## src/rtl/posit_pkg.sv

```systemverilog
// Shared posit constants and types for the posit_packer slice.
package posit_pkg;

    localparam int unsigned POSIT_N_DEF  = 32;
    localparam int unsigned POSIT_ES_DEF = 3;

    localparam logic [POSIT_N_DEF-1:0] POSIT_MAXPOS = {1'b0, {(POSIT_N_DEF-1){1'b1}}};
    localparam logic [POSIT_N_DEF-1:0] POSIT_MINPOS = POSIT_N_DEF'(1);

    typedef logic signed [POSIT_N_DEF-1:0] regime_t;

endpackage

```

## src/rtl/posit_regime_gen.sv

```systemverilog
// Regime decode: run length (including terminator), leading-bit polarity and
// saturation flags for a signed regime value k.
module posit_regime_gen #(
    parameter int unsigned N  = 32,
    parameter int unsigned LW = $clog2(N) + 1
) (
    input  logic signed [N-1:0] i_k,
    output logic [LW-1:0]       o_len,
    output logic                o_pol,
    output logic                o_sat_max,
    output logic                o_sat_min
);

    localparam logic signed [N-1:0] K_HI = N'(N - 2);
    localparam logic signed [N-1:0] K_LO = -K_HI;

    always_comb begin
        o_pol     = ~i_k[N-1];
        o_sat_max = (i_k >= K_HI);
        o_sat_min = (i_k < K_LO);
        // Only meaningful outside saturation, where the length fits in LW bits
        o_len     = o_pol ? (i_k[LW-1:0] + LW'(2)) : (LW'(1) - i_k[LW-1:0]);
    end

endmodule

```

## src/rtl/posit_packer.sv

```systemverilog
// Packs regime/exponent/fraction into an N-bit posit with one register stage.
// Optional signed output when POSIT_PACKER_SIGN_EN is defined.
module posit_packer
    import posit_pkg::*;
#(
    parameter int unsigned N  = POSIT_N_DEF,
    parameter int unsigned ES = POSIT_ES_DEF
) (
    input  logic                clk,
    input  logic                rst_n,
    input  logic                in_valid,
`ifdef POSIT_PACKER_SIGN_EN
    input  logic                sign,
`endif
    input  logic signed [N-1:0] seed,
    input  logic [ES-1:0]       exp,
    input  logic [N-1:0]        frac,
    output logic [N-1:0]        posit,
    output logic                out_valid
);

    localparam int unsigned LW  = $clog2(N) + 1;
    localparam int unsigned PAD = N - 2 - ES;

    logic [LW-1:0]       w_len;
    logic                w_pol;
    logic                w_sat_max;
    logic                w_sat_min;
    logic [LW-1:0]       w_sh;
    logic signed [2*N-1:0] w_word;
    logic signed [2*N-1:0] w_shifted;
    logic [N-2:0]        w_body;
    logic [N-1:0]        w_pos;
    logic [N-1:0]        w_res;
    logic [N-1:0]        r_posit;
    logic                r_valid;

    posit_regime_gen #(
        .N  (N),
        .LW (LW)
    ) u_regime (
        .i_k       (seed),
        .o_len     (w_len),
        .o_pol     (w_pol),
        .o_sat_max (w_sat_max),
        .o_sat_min (w_sat_min)
    );

    always_comb begin
        // Seed word holds one regime bit plus terminator; the arithmetic shift
        // replicates the leading bit to extend the run to its full length.
        w_sh      = w_len - LW'(2);
        w_word    = {w_pol, ~w_pol, exp, frac, {PAD{1'b0}}};
        w_shifted = w_word >>> w_sh;
        if (w_sat_max) begin
            w_body = '1;
        end else if (w_sat_min) begin
            w_body = (N-1)'(1);
        end else begin
            w_body = (N-1)'(w_shifted >> (N + 1));
        end
        w_pos = {1'b0, w_body};
`ifdef POSIT_PACKER_SIGN_EN
        w_res = sign ? (-w_pos) : w_pos;
`else
        w_res = w_pos;
`endif
    end

    always_ff @(posedge clk or negedge rst_n) begin
        if (!rst_n) begin
            r_posit <= '0;
            r_valid <= 1'b0;
        end else begin
            r_valid <= in_valid;
            if (in_valid) begin
                r_posit <= w_res;
            end
        end
    end

    assign posit     = r_posit;
    assign out_valid = r_valid;

endmodule

```

## config.mk

```make
export PLATFORM = ihp-sg13g2
export DESIGN_NAME = posit_packer
export DESIGN_NICKNAME = d
export VERILOG_FILES = /design/src/rtl/posit_pkg.sv /design/src/rtl/posit_regime_gen.sv /design/src/rtl/posit_packer.sv
export SDC_FILE = /design/constraint.sdc
export NUM_CORES = 1
export LEC_CHECK = 0
export BUFFER_PORTS_ARGS = -buffer_cell sg13g2_buf_4
export CAP_MARGIN = 40
export CORE_ASPECT_RATIO = 0.6
export CORE_MARGIN = 25
export CORE_UTILIZATION = 50
export DETAILED_ROUTE_END_ITERATION = 10
export PLACE_DENSITY = 0.89
export SLEW_MARGIN = 20
export SYNTH_ARGS = -nofsm -noshare
export SYNTH_HDL_FRONTEND = slang
export SYNTH_HIERARCHICAL = 1
export SYNTH_SLANG_ARGS = --single-unit
```

## constraint.sdc

```tcl
create_clock -name clk -period 1.4 [get_ports clk]
set_input_delay 0.14 -clock clk [delete_from_list [all_inputs] [get_ports clk]]
set_output_delay 0.14 -clock clk [all_outputs]
set_load 0.005 [all_outputs]
```

## ihp-sg13g2_excerpts/config.mk

```make
# Excerpt of ihp-sg13g2/config.mk
# A value set with ?= is a default, which the design's own settings replace.
export DONT_USE_CELLS += \
sg13g2_lgcp_1 \
sg13g2_sighold \
sg13g2_slgcp_1 \
sg13g2_dfrbp_2
export CORE_MARGIN ?= 17.5
export PLACE_DENSITY ?= 0.65
export MIN_ROUTING_LAYER    ?= Metal2
export MAX_ROUTING_LAYER    ?= Metal5
```

## ihp-sg13g2_excerpts/tech.lef

```lef
# Excerpt of ihp-sg13g2/lef/sg13g2_tech.lef
LAYER Metal2
  TYPE ROUTING ;
  DIRECTION VERTICAL ;
  PITCH 0.48 ;
  WIDTH 0.20 ;
END Metal2
LAYER Metal3
  TYPE ROUTING ;
  DIRECTION HORIZONTAL ;
  PITCH 0.42 ;
  WIDTH 0.20 ;
END Metal3
LAYER Metal4
  TYPE ROUTING ;
  DIRECTION VERTICAL ;
  PITCH 0.48 ;
  WIDTH 0.20 ;
END Metal4
LAYER Metal5
  TYPE ROUTING ;
  DIRECTION HORIZONTAL ;
  PITCH 0.42 ;
  WIDTH 0.20 ;
END Metal5
# Excerpt of ihp-sg13g2/lef/sg13g2_stdcell.lef
SITE CoreSite
  CLASS CORE ;
  SIZE 0.48 BY 3.78 ;
END CoreSite
```

## ihp-sg13g2_excerpts/setRC.tcl

```tcl
# Excerpt of ihp-sg13g2/setRC.tcl
# kohm/um and pF/um, for estimates until the routed wires are extracted.
set_layer_rc -layer Metal2 -resistance 2.53519E-03 -capacitance 1.69121E-04
set_layer_rc -layer Metal3 -resistance 1.54329E-03 -capacitance 1.82832E-04
set_layer_rc -layer Metal4 -resistance 6.31424E-04 -capacitance 1.66454E-04
set_layer_rc -layer Metal5 -resistance 6.84051E-04 -capacitance 8.57431E-05
set_wire_rc -signal -resistance 2.07259E-03 -capacitance 1.73072E-04
set_wire_rc -clock -resistance 2.48603E-03 -capacitance 1.44812E-04
```

## ihp-sg13g2_excerpts/cells.lib

```liberty
/* Excerpt of the cell library that the flow read, with its values unchanged. Cells: for some kinds
   of gate, the type with the most instances after synthesis of run 1. Some cells of the worst setup
   path after layout of run 1 are included. Delay tables are given for some arcs of that path. Where
   several tables fit an arc's edges, the slowest sets its delay; tables that set no delay on this
   path are left out. The other tables are samples, cut to their first index points. Everything else
   is left out. */
/* ihp-sg13g2/lib/sg13g2_stdcell_typ_1p20V_25C.lib */
library (sg13g2_stdcell_typ_1p20V_25C) {
  delay_model : table_lookup;
  capacitive_load_unit (1,pf);
  leakage_power_unit : "1pW";
  time_unit : "1ns";
  voltage_unit : "1V";
  nom_temperature : 25;
  nom_voltage : 1.2;
  operating_conditions (sg13g2_stdcell_typ_1p20V_25C) {
    process : 1;
    temperature : 25;
    voltage : 1.2;
  }
  lu_table_template (TIMING_DELAY_7x7ds1) {
    variable_1 : input_net_transition;
    variable_2 : total_output_net_capacitance;
  }
  power_lut_template (passive_POWER_7x1ds1) {
    variable_1 : input_transition_time;
  }
  cell (sg13g2_a21oi_1) {
    area : 9.072;
    cell_leakage_power : 114.477;
    pin (Y) {
      direction : "output";
      function : "!((A1*A2)+B1)";
      max_capacitance : 0.3;
    }
    pin (A1) {
      direction : "input";
      capacitance : 0.00301392;
    }
    pin (A2) {
      direction : "input";
      capacitance : 0.00304949;
    }
    pin (B1) {
      direction : "input";
      capacitance : 0.00287829;
    }
  }
  cell (sg13g2_and2_1) {
    area : 9.072;
    pin (X) {
      direction : "output";
      function : "(A*B)";
      max_capacitance : 0.3;
      timing () {
        related_pin : "A";
        timing_sense : positive_unate;
        timing_type : combinational;
        cell_rise (TIMING_DELAY_7x7ds1) {
          index_1 ("0.0186, 0.0966, 0.174, 0.3294, 0.6408, 1.263, 2.5074");
          index_2 ("0.001, 0.0234, 0.039, 0.0648, 0.108, 0.18, 0.3");
          values ( \
            "0.0662975, 0.135082, 0.178785, 0.250414, 0.370133, 0.569514, 0.901405", \
            "0.0984872, 0.168245, 0.211872, 0.283658, 0.403311, 0.603293, 0.934841", \
            "0.119611, 0.190195, 0.234048, 0.305842, 0.425474, 0.624939, 0.957404", \
            "0.149466, 0.222967, 0.266575, 0.337999, 0.457728, 0.657588, 0.989787", \
            "0.189275, 0.270038, 0.31354, 0.384691, 0.503639, 0.703789, 1.03538", \
            "0.24278, 0.336912, 0.380839, 0.4522, 0.570777, 0.769751, 1.10164", \
            "0.314294, 0.430414, 0.478318, 0.550556, 0.670703, 0.870141, 1.2022" \
          );
        }
      }
    }
    pin (A) {
      direction : "input";
      capacitance : 0.00254256;
    }
    pin (B) {
      direction : "input";
      capacitance : 0.00253612;
    }
  }
  cell (sg13g2_dfrbpq_1) {
    area : 48.9888;
    cell_leakage_power : 510.516;
    pin (Q) {
      direction : "output";
      function : "IQ";
      max_capacitance : 0.3;
    }
    pin (CLK) {
      direction : "input";
      capacitance : 0.00276968;
      internal_power () {
        rise_power (passive_POWER_7x1ds1) {
          index_1 ("0.0186, 0.0966");
          values ( \
            "0.0110468, 0.0106605" \
          );
        }
      }
    }
    pin (D) {
      direction : "input";
      capacitance : 0.00141962;
    }
    pin (RESET_B) {
      direction : "input";
      capacitance : 0.00508666;
    }
    ff (IQ,IQN) {
      clear : "RESET_B'";
      clocked_on : "CLK";
      next_state : "D";
    }
  }
  cell (sg13g2_mux2_1) {
    area : 18.144;
    cell_leakage_power : 246.339;
    pin (X) {
      direction : "output";
      function : "(!S*A0)+(S*A1)";
      max_capacitance : 0.3;
    }
    pin (A0) {
      direction : "input";
      capacitance : 0.00278055;
    }
    pin (A1) {
      direction : "input";
      capacitance : 0.00288461;
    }
    pin (S) {
      direction : "input";
      capacitance : 0.00505031;
    }
  }
  cell (sg13g2_nand2_1) {
    area : 7.2576;
    cell_leakage_power : 81.2456;
    pin (Y) {
      direction : "output";
      function : "!(A*B)";
      max_capacitance : 0.3;
    }
    pin (A) {
      direction : "input";
      capacitance : 0.00288593;
    }
    pin (B) {
      direction : "input";
      capacitance : 0.00297812;
    }
  }
  cell (sg13g2_nand4_1) {
    area : 10.8864;
    pin (Y) {
      direction : "output";
      function : "!(A*B*C*D)";
      max_capacitance : 0.3;
      timing () {
        related_pin : "C";
        timing_sense : negative_unate;
        timing_type : combinational;
        cell_fall (TIMING_DELAY_7x7ds1) {
          index_1 ("0.0186, 0.0966, 0.174, 0.3294, 0.6408, 1.263, 2.5074");
          index_2 ("0.001, 0.0234, 0.039, 0.0648, 0.108, 0.18, 0.3");
          values ( \
            "0.0791897, 0.257114, 0.379621, 0.581898, 0.920276, 1.48483, 2.42468", \
            "0.10484, 0.287102, 0.410026, 0.612881, 0.951772, 1.51633, 2.45636", \
            "0.122763, 0.31317, 0.436788, 0.639716, 0.978718, 1.5433, 2.48382", \
            "0.149237, 0.359991, 0.487556, 0.692292, 1.03187, 1.59691, 2.53813", \
            "0.184844, 0.43981, 0.57861, 0.793643, 1.13878, 1.70466, 2.64554", \
            "0.231357, 0.56474, 0.728882, 0.968928, 1.3381, 1.91894, 2.86522", \
            "0.305536, 0.750595, 0.96008, 1.24848, 1.67121, 2.30329, 3.28792" \
          );
        }
      }
    }
    pin (A) {
      direction : "input";
      capacitance : 0.00287103;
    }
    pin (B) {
      direction : "input";
      capacitance : 0.00301034;
    }
    pin (C) {
      direction : "input";
      capacitance : 0.00302907;
    }
    pin (D) {
      direction : "input";
      capacitance : 0.00299934;
    }
  }
  cell (sg13g2_xor2_1) {
    area : 14.5152;
    pin (X) {
      direction : "output";
      function : "(A^B)";
      max_capacitance : 0.3;
      timing () {
        related_pin : "A";
        timing_sense : positive_unate;
        timing_type : combinational;
        when : "!B";
        cell_rise (TIMING_DELAY_7x7ds1) {
          index_1 ("0.0186, 0.0966, 0.174, 0.3294, 0.6408, 1.263, 2.5074");
          index_2 ("0.001, 0.0234, 0.039, 0.0648, 0.108, 0.18, 0.3");
          values ( \
            "0.0718354, 0.20564, 0.296091, 0.445045, 0.694123, 1.10901, 1.8009", \
            "0.108702, 0.241829, 0.332504, 0.481608, 0.731002, 1.14627, 1.83807", \
            "0.133612, 0.266107, 0.356604, 0.505868, 0.755481, 1.17018, 1.86198", \
            "0.170334, 0.302101, 0.392365, 0.541445, 0.790967, 1.2063, 1.8977", \
            "0.222817, 0.356297, 0.446345, 0.594935, 0.844276, 1.25952, 1.95092", \
            "0.293503, 0.432867, 0.521934, 0.669898, 0.91868, 1.33356, 2.0253", \
            "0.387629, 0.541088, 0.629822, 0.776436, 1.02483, 1.43892, 2.13028" \
          );
        }
      }
    }
    pin (A) {
      direction : "input";
      capacitance : 0.00574527;
    }
    pin (B) {
      direction : "input";
      capacitance : 0.00513561;
    }
  }
}
```

; Yosys cells after proc, flatten, opt, wreduce, memory -nomap -nowiden
; Cells that the tools add are included.
[totals]
reg_bits = 32
inputBits = 70
out_inout_bits = 33
elab_cells = 12
[classes]
n_addsub = 3
order_cmp = 2
shifts = 1
muxes = 3
bitwise = 1
[op_table]
columns = operator, n
row1 = $sshr A64 B6 Y64, 1
row2 = $mux W31, 2
row3 = $ge A32 B6 Y1 const B, 1
row4 = $lt A32 B6 Y1 const B, 1
row5 = $add A6 B2 Y6 const B, 1
row6 = $mux W6, 1
row7 = $sub A1 B6 Y6 const A, 1
row8 = $sub A6 B2 Y6 const B, 1
row9 = $not A1 Y1, 1

; Depth between registers and ports, before layout
; Gate-level depths: netlist of run 1.
[depth]
word_depth = 6
mapped_depth = 11
mapped_depth_nobuf = 9

; By module
; The synthesis of run 1 kept the hierarchy.
[by_module_without_submodules]
columns = mod, instances, cells_per_inst, area_per_inst_um2, seq_area_each_um2
row1 = posit_packer, 1, 378, 5803.9, 1567.6
row2 = posit_regime_gen, 1, 36, 460.9, 0.0

; Least setup slack after synthesis of run 1
; Ideal clock, no wire load.
[synth_timing]
path_kind = input to register
from = input seed[2]
to = register r_posit[10], in the netlist posit[10]
setup_time_ps = 136
arrival_ps = 1342
required_time_ps = 1264
setup_slack_ps = -78
stages = 10
path_buffers = 2
path_cell_list = a21oi_1 -> nor2_1 -> xnor2_1 -> buf_1 -> nor4_1 -> xor2_1 -> a21oi_1 -> or2_1 -> buf_1 -> nand4_1
[synth_between]
elab_chain_len = 6
word_cells_on_any_way = 9
cone_classes = add/sub: 3 / order compare: 2 / shift: 1 / mux: 3
[synth_lines]
columns = element, line
row1 = from (decl), posit_packer.sv:15  ; input logic signed [N-1:0] seed,
row2 = $add A6 B2 Y6 or $sub A1 B6 Y6 (tied branches), posit_regime_gen.sv:22  ; o_len = o_pol ? (i_k[LW-1:0] + LW'(2)) : (LW'(1) - i_k[LW-1:0]);
row3 = $mux W6 *, posit_regime_gen.sv:22
row4 = named net w_len[3], posit_packer.sv:25  ; logic [LW-1:0] w_len;
row5 = $sub A6 B2 Y6 *, posit_packer.sv:52  ; w_sh = w_len - LW'(2);
row6 = $sshr A64 B6 Y64 *, posit_packer.sv:54  ; w_shifted = w_word >>> w_sh;
row7 = $mux W31 *, posit_packer.sv:57  ; end else if (w_sat_min) begin
row8 = $mux W31 *, posit_packer.sv:55  ; if (w_sat_max) begin
row9 = to (signal assigned), posit_packer.sv:77  ; r_posit <= w_res;
row10 = to (decl), posit_packer.sv:35  ; logic [N-1:0] r_posit;
; Mark *: on every way through the listed nets, which the timed path passes. The rest lies on a longest branch.
; A chain may end at the register's enable or synchronous reset.

; Final worst setup path of run 1
[layout_timing]
from = input seed[31]
to = register r_posit[9], in the netlist posit[9]
[layout_between]
elab_chain_len = 5
word_cells_on_any_way = 8
cone_classes = add/sub: 1 / order compare: 2 / shift: 1 / mux: 3 / bitwise: 1
[layout_lines]
columns = element, line
row1 = $mux W6, posit_regime_gen.sv:22
row2 = named net w_len[0], posit_packer.sv:25
row3 = $sub A6 B2 Y6, posit_packer.sv:52
row4 = $sshr A64 B6 Y64, posit_packer.sv:54
row5 = $mux W31, posit_packer.sv:57
row6 = $mux W31, posit_packer.sv:55
; The timed path passes the listed nets, and every way through them passes these cells.

; Use of the excerpt's cells after synthesis of run 1
[synth_cells_by_type]
columns = cell_type, n, area_um2
row1 = mux2_1, 46, 834.6
row2 = nand2_1, 46, 333.8
row3 = a21oi_1, 34, 308.4
row4 = dfrbpq_1, 32, 1567.6
row5 = nand4_1, 14, 152.4
row6 = xor2_1, 8, 116.1
row7 = and2_1, 2, 18.1
row8 = types not in the excerpt (26), 232, 2933.5
row9 = total, 414, 6264.7

; Slew, load and delay along the final worst setup path of run 1
; Loads are pin plus wire capacitance. Wire resistance can move a delay away from a plain table lookup.
[layout_path_start]
path_kind = input to register
port_arrival_ns = 0.1400
[layout_path_arcs]
columns = cell_type, arc, edges, input_wire_delay_ns, in_slew_ns, load_cap_pF, cell_delay_ns
row1 = buf_16, A->X, rise->rise, 0.0002, 0.0005, 0.0382, 0.0544
row2 = xor2_1, A->X, rise->rise, 0.0007, 0.0222, 0.0108, 0.1318
row3 = buf_8, A->X, rise->rise, 0.0001, 0.1124, 0.0735, 0.1264
row4 = buf_16, A->X, rise->rise, 0.0028, 0.0515, 0.0228, 0.0762
row5 = mux2_2, S->X, rise->fall, 0.0004, 0.0211, 0.0172, 0.1888
row6 = a221oi_1, B1->Y, fall->rise, 0.0002, 0.0563, 0.0109, 0.1978
row7 = and2_1, A->X, rise->rise, 0.0002, 0.1970, 0.0102, 0.1530
row8 = o21ai_1, A2->Y, rise->fall, 0.0001, 0.0569, 0.0223, 0.1456
row9 = nand2_1, B->Y, fall->rise, 0.0002, 0.1467, 0.0085, 0.0929
row10 = nand4_1, C->Y, rise->fall, 0.0001, 0.0684, 0.0046, 0.1246
[layout_path_end]
arrival_ns = 1.4367
required_time_ns = 1.4280
setup_slack_ns = -0.0087

==> results of run 1 <==
[layer usage]
| layer | track usage | vias up |
|---|---|---|
| Metal1 | - | 2054 |
| Metal2 | 0.205 | 1969 |
| Metal3 | 0.172 | 200 |
| Metal4 | 0.00104 | 12 |
| Metal5 | 0 | - |
[cell type report]
| class | count | area, sq um |
|---|---|---|
| multi-input combinational | 330 | 4410 |
| tie | 1 | 7.26 |
| sequential | 32 | 1570 |
| fill | 484 | 2510 |
| clock buffer | 9 | 212 |
| inverter | 15 | 85.3 |
| timing repair buffer | 266 | 3180 |
[state kept, by name (all words and copies together) (netlist names)]
register	cells
out_valid	1
posit	31
[cell usage in the layout (no fill, tap or decap), types with 10 or more instances in the layout]
| cell type | synthesis | final |
|---|---|---|
| buf_1 | 27 | 108 |
| buf_4 | 2 | 99 |
| mux2_1 | 46 | 45 |
| nand2_1 | 46 | 42 |
| buf_2 | 5 | 34 |
| o21ai_1 | 32 | 32 |
| dfrbpq_1 | 32 | 32 |
| buf_8 | 2 | 31 |
| a21oi_1 | 34 | 28 |
| mux4_1 | 23 | 23 |
| nor2_1 | 23 | 20 |
| nand3_1 | 16 | 16 |
| nand2b_1 | 14 | 14 |
| nand4_1 | 14 | 14 |
| inv_1 | 15 | 13 |
| nor4_2 | 7 | 10 |
| a22oi_1 | 10 | 10 |
[repair_timing]
| item | CTS | global route |
|---|---|---|
| setup buffers | 3 | 24 |
| endpoints found under the setup margin | 7 | 30 |
| pin swaps | 7 | 34 |
| hold buffers | 0 | 0 |
| resized for setup | 5 | 41 |
[metrics by stage]
stage | utilization | setup TNS [ps] | hold WS, ps | area, sq um
final | 0.790 | -8.73 | 81.4 | 9470
after detailed placement | 0.731 | -4160 | 251 | 8760
after global routing | 0.790 | -1170 | 67.6 | 9470
after floorplan | - | -24.7 | 172 | 6300
after global placement | 0.731 | -2720 | 251 | 8760
after CTS | 0.753 | -40.0 | 72.2 | 9010
[final timing paths]
check	to	slack, ps	start	cells after the start
min in group asynchronous	posit[17]	180	rst_n	1
min reg2reg	posit[21]	300	posit[21]	2
min	out_valid	80	in_valid	1
max in group asynchronous	posit[26]	930	rst_n	2
max	posit[9]	-9	seed[31]	10
max reg2reg	posit[16]	850	posit[16]	2
[worst max-delay path, delay by kind of cell]
kind,cells,cell delay [ps]
multiplexers,1,190
XOR/XNOR,1,130
AO/OA/AOI/OAI,2,350
buffers and inverters,3,260
AND/OR/NAND/NOR,3,360
[cell families (layout without fill, tap and decap cells)]
logic type / count (synthesis) / after routing / share of synthesized area
buffers and inverters: 51 / 290 / 0.0637
and+or+nand+nor: 155 / 155 / 0.231
other: 1 / 1 / 0.00116
muxes: 69 / 69 / 0.273
DFF: 32 / 32 / 0.250
xor gates and xnor gates: 15 / 15 / 0.0348
AOI/OAI and AO/OA: 91 / 91 / 0.146
[power by group]
part	internal, W	switching, W
registers	0.00143	0.0000717
logic	0.00102	0.000824
clock network	0.000470	0.000249
==> metrics.txt, run 1 <==
Area contributors post-synth=dfrbpq_1 25%, mux4_1 14%, mux2_1 13%; Via density=about 6.5; vias in the first global route=approximately 4,200; dpl ws=-209 ps; CP most frequent cell=buf_16; Worst Hold Class=primary input to register; Max Buffers Root-to-Sink=2; CP endpoint kind=register; CP Launch Type=primary input; RSZ-0062 raised after global routing=yes; post-DP HPWL=about 16,000 microns; sequential area share after synthesis=0.250; flop and latch count out of synthesis=32; worst-path fanout max=7; Skew-Pair Late Insertion Delay=160 ps; Max stage delay cell, worst path=a221oi_1; GRT Overall Usage=0.0935; # nets final=just over 700; critical-path cell list=buf_16 > xor2_1 > buf_8 > buf_16 > mux2_2 > a221oi_1 > and2_1 > o21ai_1 > nand2_1 > nand4_1; GRT overflow=0; Final Power=0.00406 W; dpl cells=between 600 and 700; YS warnings=4; Worst EP arrival=around 1400 ps; Metal2 WL=approximately 9000 microns; clock period minus worst slack=~1400 ps; area delta synth->final=51.1%; power per cell area=approximately 430 nW/um^2; Post-Syn Area=6270 sq um; DRC viols=0; CTS Buf Count=9; Metal4 Routed Length=1180 microns; drt wl/cell=30.4 microns; failing checks=setup timing; largest net degree at the start of global routing=9; Sink Count=32; Detail Route Antenna Nets=0; DIE WIDTH=195 microns; diode count=0; Slew headroom=0.890; status=finished, violations left; I/O Buffers=95; Max VDD drop=around 0.0076 V; Tap Cells=0; Post-Synthesis Cells=414; largest area contributor in the netlist=dfrbpq_1; Slew @ Worst Pin=276 ps; final worst-path cycle share=1.01; Fmax=0.710 GHz; Initial Utilization=0.523; Setup CP Type=primary input to register; DRT Pass-1 Iters=4; Post-synth top cells=46 x mux2_1, 46 x nand2_1, 34 x a21oi_1; Clock Skews=0 ps; Worst path max stage delay=200 ps; top-area cell type share of the netlist area=0.250; die area=26,600 sq um; Max Cap Viol=0; antenna violations before repair=0; Top FF cell, synth=dfrbpq_1; Metal3 WL=~9700 microns; global-route wire length before repair=around 29,000 microns; CTS tree=done; Core Box Area=12,000 sq um; WP data required=1430 ps; RD Place Congestion=0.587; Worst-path clk slew=around 30 ps; H-tree levels=3; routed wire length=19,900 microns; Setup violations, final=1; number of I/O pins=between 100 and 150; final worst setup slack=-8.73 ps; fin. max-slew vios=0; First DRT Iteration DRCs=roughly 290; CTS root buf=buf_8; Vias=4,235; row cnt=22; Synth cell types=33; syn_area_per_cell=approximately 15 sq um; final non-filler cell total=between 600 and 700; DR top layer=Metal5; Die H=between 100 and 150 microns; Mapped Nets=around 480; share of cells above drive strength 1=0.311; max-fanout violation count=0; Final Hold Viols=0; Static Leak=between 200 and 300 nW
Power figures use the tool's default switching activity.
==> run 2: changes to the inputs <==
- ABC_CLOCK_PERIOD_IN_PS: unset -> 1400
- PLACE_DENSITY: 0.89 -> 0.88
==> metrics.txt, run 2 (synthesized netlist as in run 1, its figures left out) <==
failing checks=setup timing; dpl cells=619 (+0.32%); largest net degree at the start of global routing=9 (unchanged); Hold Path End=out_valid; most frequent cells in the layout=117 x buf_1, 97 x buf_4, 43 x nand2_1; P_int=0.00293 W (+0.33%); Slew @ Worst Pin=218 ps (-57.6 ps); WP data required=1430 ps (about the same); Static Leak=248 nW (-1.0%); GRT Overall Usage=0.0981 (+0.00464); routed wire length=21,400 microns (+7.9%); drt wl/cell=32.7 microns (+7.4%); H-tree levels=3 (unchanged); final non-filler cell total=656 (+0.46%); First DRT Iteration DRCs=372 (+31%); CTS tree=done; DIE WIDTH=195 microns (unchanged); Skew-Pair Late Insertion Delay=170 ps (about the same); DRT Pass-1 Iters=5 (+1); CP endpoint kind=register; Worst EP arrival=1470 ps (+30 ps); DR top layer=Metal5; area delta synth->final=51.6%; RSZ-0062 raised after global routing=yes; CP Launch Type=primary input; global-route wire length before repair=30,000 microns (+4.4%); final worst setup slack=-38.1 ps (-29.3 ps); Largest register FFs=31 (unchanged); R2R setup slack=760 ps (-90 ps); Hold Crit Depth=1 (unchanged); Comb pwr share=0.461 (+0.008); power per cell area=434 nW/um^2 (+1.0%); # nets final=728 (+0.41%); status=finished, violations left; Metal3 WL=10,000 microns (+3.2%); worst-path fanout max=7 (unchanged); max-fanout violation count=0 (unchanged); Max Cap Viol=0 (unchanged); antenna violations before repair=0 (unchanged); fin. max-slew vios=0 (unchanged); Clk pwr share=0.175 (-0.002); Critical R2R Capture=posit[8]; RD Place Congestion=0.598 (+1.8%); hold buffers post-CTS=0 (unchanged); number of I/O pins=103 (unchanged); Sink Count=32 (unchanged); Metal4 Routed Length=1860 microns (+58%); Initial Utilization=0.523 (unchanged); commonest non-fill, non-tap cell in the layout=buf_1; dpl ws=-240 ps (-30.5 ps); TNS Setup=-70.1 ps (-61.3 ps); Vias=4,377 (+3.4%); Final Power=0.00412 W (+1.4%); fill count=477 (-1.4%); Slew headroom=0.913 (+0.0230); Core Box Area=12,000 sq um (unchanged); Worst Hold Class=primary input to register; vias in the first global route=4,243 (+0.47%); Setup CP Type=primary input to register; Via density=6.67 (+2.9%); Max Buffers Root-to-Sink=2 (unchanged); CTS Buf Count=9 (unchanged); row cnt=22 (unchanged); Tap Cells=0 (unchanged); DRC viols=0 (unchanged); Setup violations, final=5 (+4); diode count=0 (unchanged); die area=26,600 sq um (unchanged); Hold Startpoint=in_valid; Worst-path clk slew=20 ps (about the same); final worst-path cycle share=1.03 (+0.0209); Final Hold Viols=0 (unchanged); Die H=137 microns (unchanged); Psw=0.00119 W (+4.0%); I/O Buffers=95 (unchanged); sequential group share of total power=0.364 (-0.006); CTS root buf=buf_8; clock period minus worst slack=1440 ps (+29.3 ps); share of cells above drive strength 1=0.299 (-0.0121); Max VDD drop=0.00662 V (-13%); Clock Skews=0 ps (unchanged); Reg2Reg Launch Point=posit[8]; post-DP HPWL=16,700 microns (+3.8%); GRT overflow=0 (unchanged); Detail Route Antenna Nets=0 (unchanged); Fmax=0.695 GHz (-2.0%); reg2reg path depth=2 (unchanged); Switching Share=0.289 (+0.00738); Metal2 WL=9460 microns (+6.6%)
## run 2: cell types whose count changed in the layout (fill, tap and decap cells not counted), moves of 4 or more
cell / delta
mux2_2: +5
buf_1: +9
mux2_1: -5
buf_2: -4
## run 2: how the worst max path moves through the flow
stage | from | to | slack, ps | depth (start not counted)
2_1_floorplan | seed[2] | posit[23] | -10 | 10
3_3_place_gp | seed[1] | posit[25] | -120 | 10
3_5_place_dp | seed[31] | posit[25] | -240 | 12
4_1_cts | seed[22] | posit[18] | 1 | 10
5_1_grt | seed[3] | posit[8] | -80 | 11
6_report | seed[1] | posit[8] | -40 | 12
## run 2: critical path: stages
cell and delay, ps:
buf_8 70, a21oi_2 80, nor2_2 50, xnor2_1 170, nor3_2 180, buf_1 120
buf_1 70, o21ai_1 70, nor2b_2 130, buf_1 90, a221oi_1 210, o21ai_1 100
## run 2: repair_timing
item,4_1_cts,5_1_grt
endpoints found under the setup margin,10,30
pin swaps,9,39
gates resized for setup,8,41
setup buffers,4,24
## run 2: per-stage QoR
stage                util  area, sq um  hold slack [ps]
finish              0.793         9500             86.8
global route        0.793         9500             72.9
CTS                 0.754         9030             73.4
detailed placement  0.729         8730              253
global placement    0.728         8720              251
floorplan               -         6300              172
## run 2: power groups by stage
stage	registers, W	logic (W)	clock network, W
after floorplan	0.00149	0.000882	0
after CTS	0.00150	0.00174	0.000728
after global routing	0.00151	0.00201	0.000766
after global placement	0.00150	0.00163	0
after detailed placement	0.00151	0.00169	0
final	0.00150	0.00190	0.000721
## run 2: metal layers
| layer | GRT usage | vias up |
|---|---|---|
| Metal1 | - | 2064 |
| Metal2 | 0.219 | 2001 |
| Metal3 | 0.175 | 302 |
| Metal4 | 0.00468 | 10 |
| Metal5 | 0 | - |
## run 2: area by class of cell
type | instances | area [sq um] | area share
tie | 1 | 7.26 | 0.000764
timing repair buffer | 269 | 3230 | 0.340
multi-input combinational | 330 | 4400 | 0.463
sequential | 32 | 1570 | 0.165
inverter | 15 | 83.5 | 0.00879
clock buffer | 9 | 212 | 0.0224
==> run 3: changes to the inputs <==
- CORE_ASPECT_RATIO: 0.6 -> unset
- PLACE_DENSITY: 0.88 -> 0.75
- SYNTH_HIERARCHICAL: 1 -> unset
==> metrics.txt, run 3 <==
status=completed; final worst-path cycle share=0.989 (-0.0379); Worst path max stage delay=140 ps (-70 ps); Comb pwr share=0.465 (+0.004); Vias=6,669 (+52%); GRT Overall Usage=0.108 (+0.00953); Mapped Nets=761 (+57%); sequential area share after synthesis=0.176 (-0.0739); max-fanout violation count=0 (unchanged); final non-filler cell total=998 (+52%); row cnt=34 (+55%); Worst-path clk slew=40 ps (+20 ps); Initial Utilization=0.522 (-0.00102); die area=33,600 sq um (+26%); syn_area_per_cell=12.9 sq um (-15%); Detail Route Antenna Nets=0 (unchanged); I/O Buffers=95 (unchanged); Fmax=0.722 GHz (+3.8%); Max Buffers Root-to-Sink=2 (unchanged); Setup CP Type=primary input to register; YS warnings=1 (-3); Post-Syn Area=8890 sq um (+42%); P_int=0.00240 W (-18%); Setup violations, final=0 (-5); mux cell area share after synthesis=0.191 (-0.0821); GR peak layer=Metal2; Core Box Area=17,000 sq um (+42%); drt wl/cell=27.7 microns (-15%); # nets final=1,070 (+47%); CP endpoint kind=register; vias in the first global route=6,255 (+47%); CTS Buf Count=9 (unchanged); Post-synth top cells=70 x o21ai_1, 69 x nor2_1, 63 x nand2_1; TNS Setup=0 ps (+70.1 ps); Slew @ Worst Pin=257 ps (+38.7 ps); post-synthesis compound-gate area fraction=0.182 (+0.0365); xor/xnor share of the synthesized area=0.00653 (-0.0282); Max Cap Viol=0 (unchanged); CP most frequent cell=buf_1; worst hold margin=50.8 ps (-36.0 ps); Max stage delay cell, worst path=or2_1; Max VDD drop=0.00571 V (-14%); RSZ-0062 raised after global routing=yes; global-route wire length before repair=42,300 microns (+41%); Skew-Pair Late Insertion Delay=210 ps (+40 ps); DIE WIDTH=183 microns (-5.7%); GRT overflow=0 (unchanged); most frequent cells in the layout=208 x buf_1, 112 x buf_4, 70 x o21ai_1; critical-path cell list=buf_8 > buf_4 > buf_8 > or2_1 > o21ai_1 > buf_2 > buf_1 > nand3_1 > nand4_1 > buf_1 > buf_1 > o21ai_1 > nor4_2 > nor2_1; top-count cell post-synth=o21ai_1; Largest register FFs=31 (unchanged); Tap Cells=0 (unchanged); DRT Pass-1 Iters=5 (unchanged); Switching Share=0.288 (-0.000760); top-area cell type share of the netlist area=0.176 (-0.0739); Final Hold Viols=0 (unchanged); First DRT Iteration DRCs=552 (+48%); flop and latch count out of synthesis=32 (unchanged); RD Place Congestion=0.568 (-5.1%); area delta synth->final=36.6%; power per cell area=278 nW/um^2 (-36%); Worst EP arrival=1480 ps (about the same); share of cells above drive strength 1=0.199 (-0.0994); Slew headroom=0.898 (-0.0154); commonest non-fill, non-tap cell in the layout=buf_1; dpl cells=972 (+57%); GRT Metal2 Usage=0.292 (+0.0731); Clock Skews=0 ps (unchanged); Worst Hold Class=primary input to register; Static Leak=384 nW (+55%); largest net degree at the start of global routing=9 (unchanged); hold buffers post-CTS=0 (unchanged); sequential group share of total power=0.406 (+0.042); clock period minus worst slack=1390 ps (-53.0 ps); Top FF cell, synth=dfrbpq_1; Psw=0.000974 W (-18%); Area contributors post-synth=dfrbpq_1 18%, mux4_1 11%, mux2_1 8.0%; largest area contributor in the netlist=dfrbpq_1; Synth cell types=37 (+12%); simple-gate portion of the synthesized area=0.333 (+0.102); number of I/O pins=103 (unchanged); largest family of logic cells by synthesized area=simple AND/OR/NAND/NOR gates; DRC viols=0 (unchanged); Via density=6.68 (+0.15%); WP data required=1500 ps (+70 ps); routed wire length=27,600 microns (+29%); GR Util Metal4=0.0127 (+0.00798); final worst setup slack=14.9 ps (+53.0 ps); Post-Synthesis Cells=691 (+67%); Die H=183 microns (+34%); diode count=0 (unchanged); antenna violations before repair=0 (unchanged); Sink Count=32 (unchanged); worst-path fanout max=6 (-1); H-tree levels=3 (unchanged); post-DP HPWL=23,600 microns (+41%); Metal3 Resource Use GR=0.145 (-0.0304); CTS tree=done; CTS root buf=buf_4; fin. max-slew vios=0 (unchanged); Clk pwr share=0.129 (-0.046); CP Launch Type=primary input; dpl ws=-325 ps (-85.0 ps)
-- run 3: cell families after synthesis --
| kind of cell | after synthesis |
|---|---|
| buffers and inverters | 103 |
| multiplexers | 65 |
| AND/OR/NAND/NOR | 327 |
| other | 1 |
| XOR/XNOR | 4 |
| AO/OA/AOI/OAI | 159 |
| flip-flops | 32 |
-- run 3: stage by stage --
| stage | total power (W) | cell area [sq um] | utilization |
|---|---|---|---|
| 6_report | 0.00338 | 12100 | 0.713 |
| 3_3_place_gp | 0.00285 | 11800 | 0.691 |
| 5_1_grt | 0.00355 | 12100 | 0.713 |
| 4_1_cts | 0.00335 | 11900 | 0.702 |
| 3_5_place_dp | 0.00290 | 11800 | 0.692 |
| 2_1_floorplan | 0.00221 | 8890 | - |
-- run 3: cell type report --
cell class / instances / area, sq um
Timing Repair Buffer: 376 / 3890
Inverter: 25 / 138
Sequential cell: 32 / 1570
Fill cell: 890 / 4880
Multi-Input combinational cell: 555 / 6410
Tie cell: 1 / 7.26
Clock buffer: 9 / 131
-- run 3: what timing repair did --
item / CTS / global route
gates resized for setup: 3 / 10
pin swaps: 0 / 16
endpoints found under the setup margin: 5 / 20
cloned: 0 / 0
setup buffers: 2 / 18
-- run 3: path summary, 6_finish.rpt --
path | slack, ps | cells past startpoint | end | start
worst max-delay path | 10 | 14 | posit[5] | seed[31]
worst min-delay path | 50 | 1 | out_valid | in_valid
worst max register to register | 510 | 6 | posit[11] | posit[11]
worst min register to register | 290 | 2 | posit[20] | posit[20]
max in group asynchronous | 950 | 2 | posit[15] | rst_n
min in group asynchronous | 140 | 1 | posit[20] | rst_n
-- run 3: routing by layer --
layer	routed length, microns	part of all wire	up-vias
Metal5	53	0.0019	-
Metal1	-	-	3150
Metal2	13700	0.50	3032
Metal4	3100	0.11	15
Metal3	10700	0.39	472
-- run 3: worst max-delay path, delay by kind of cell --
family          cells  cell delay (ps)
compound gates      2              200
buf+inv             7              620
simple gates        5              510
-- run 3: power groups by stage --
stage	combinational (W)	sequential, W	clock, W
floorplan	0.000834	0.00138	0
global placement	0.00147	0.00138	0
detailed placement	0.00152	0.00138	0
CTS	0.00153	0.00137	0.000445
global route	0.00169	0.00138	0.000478
finish	0.00157	0.00137	0.000436
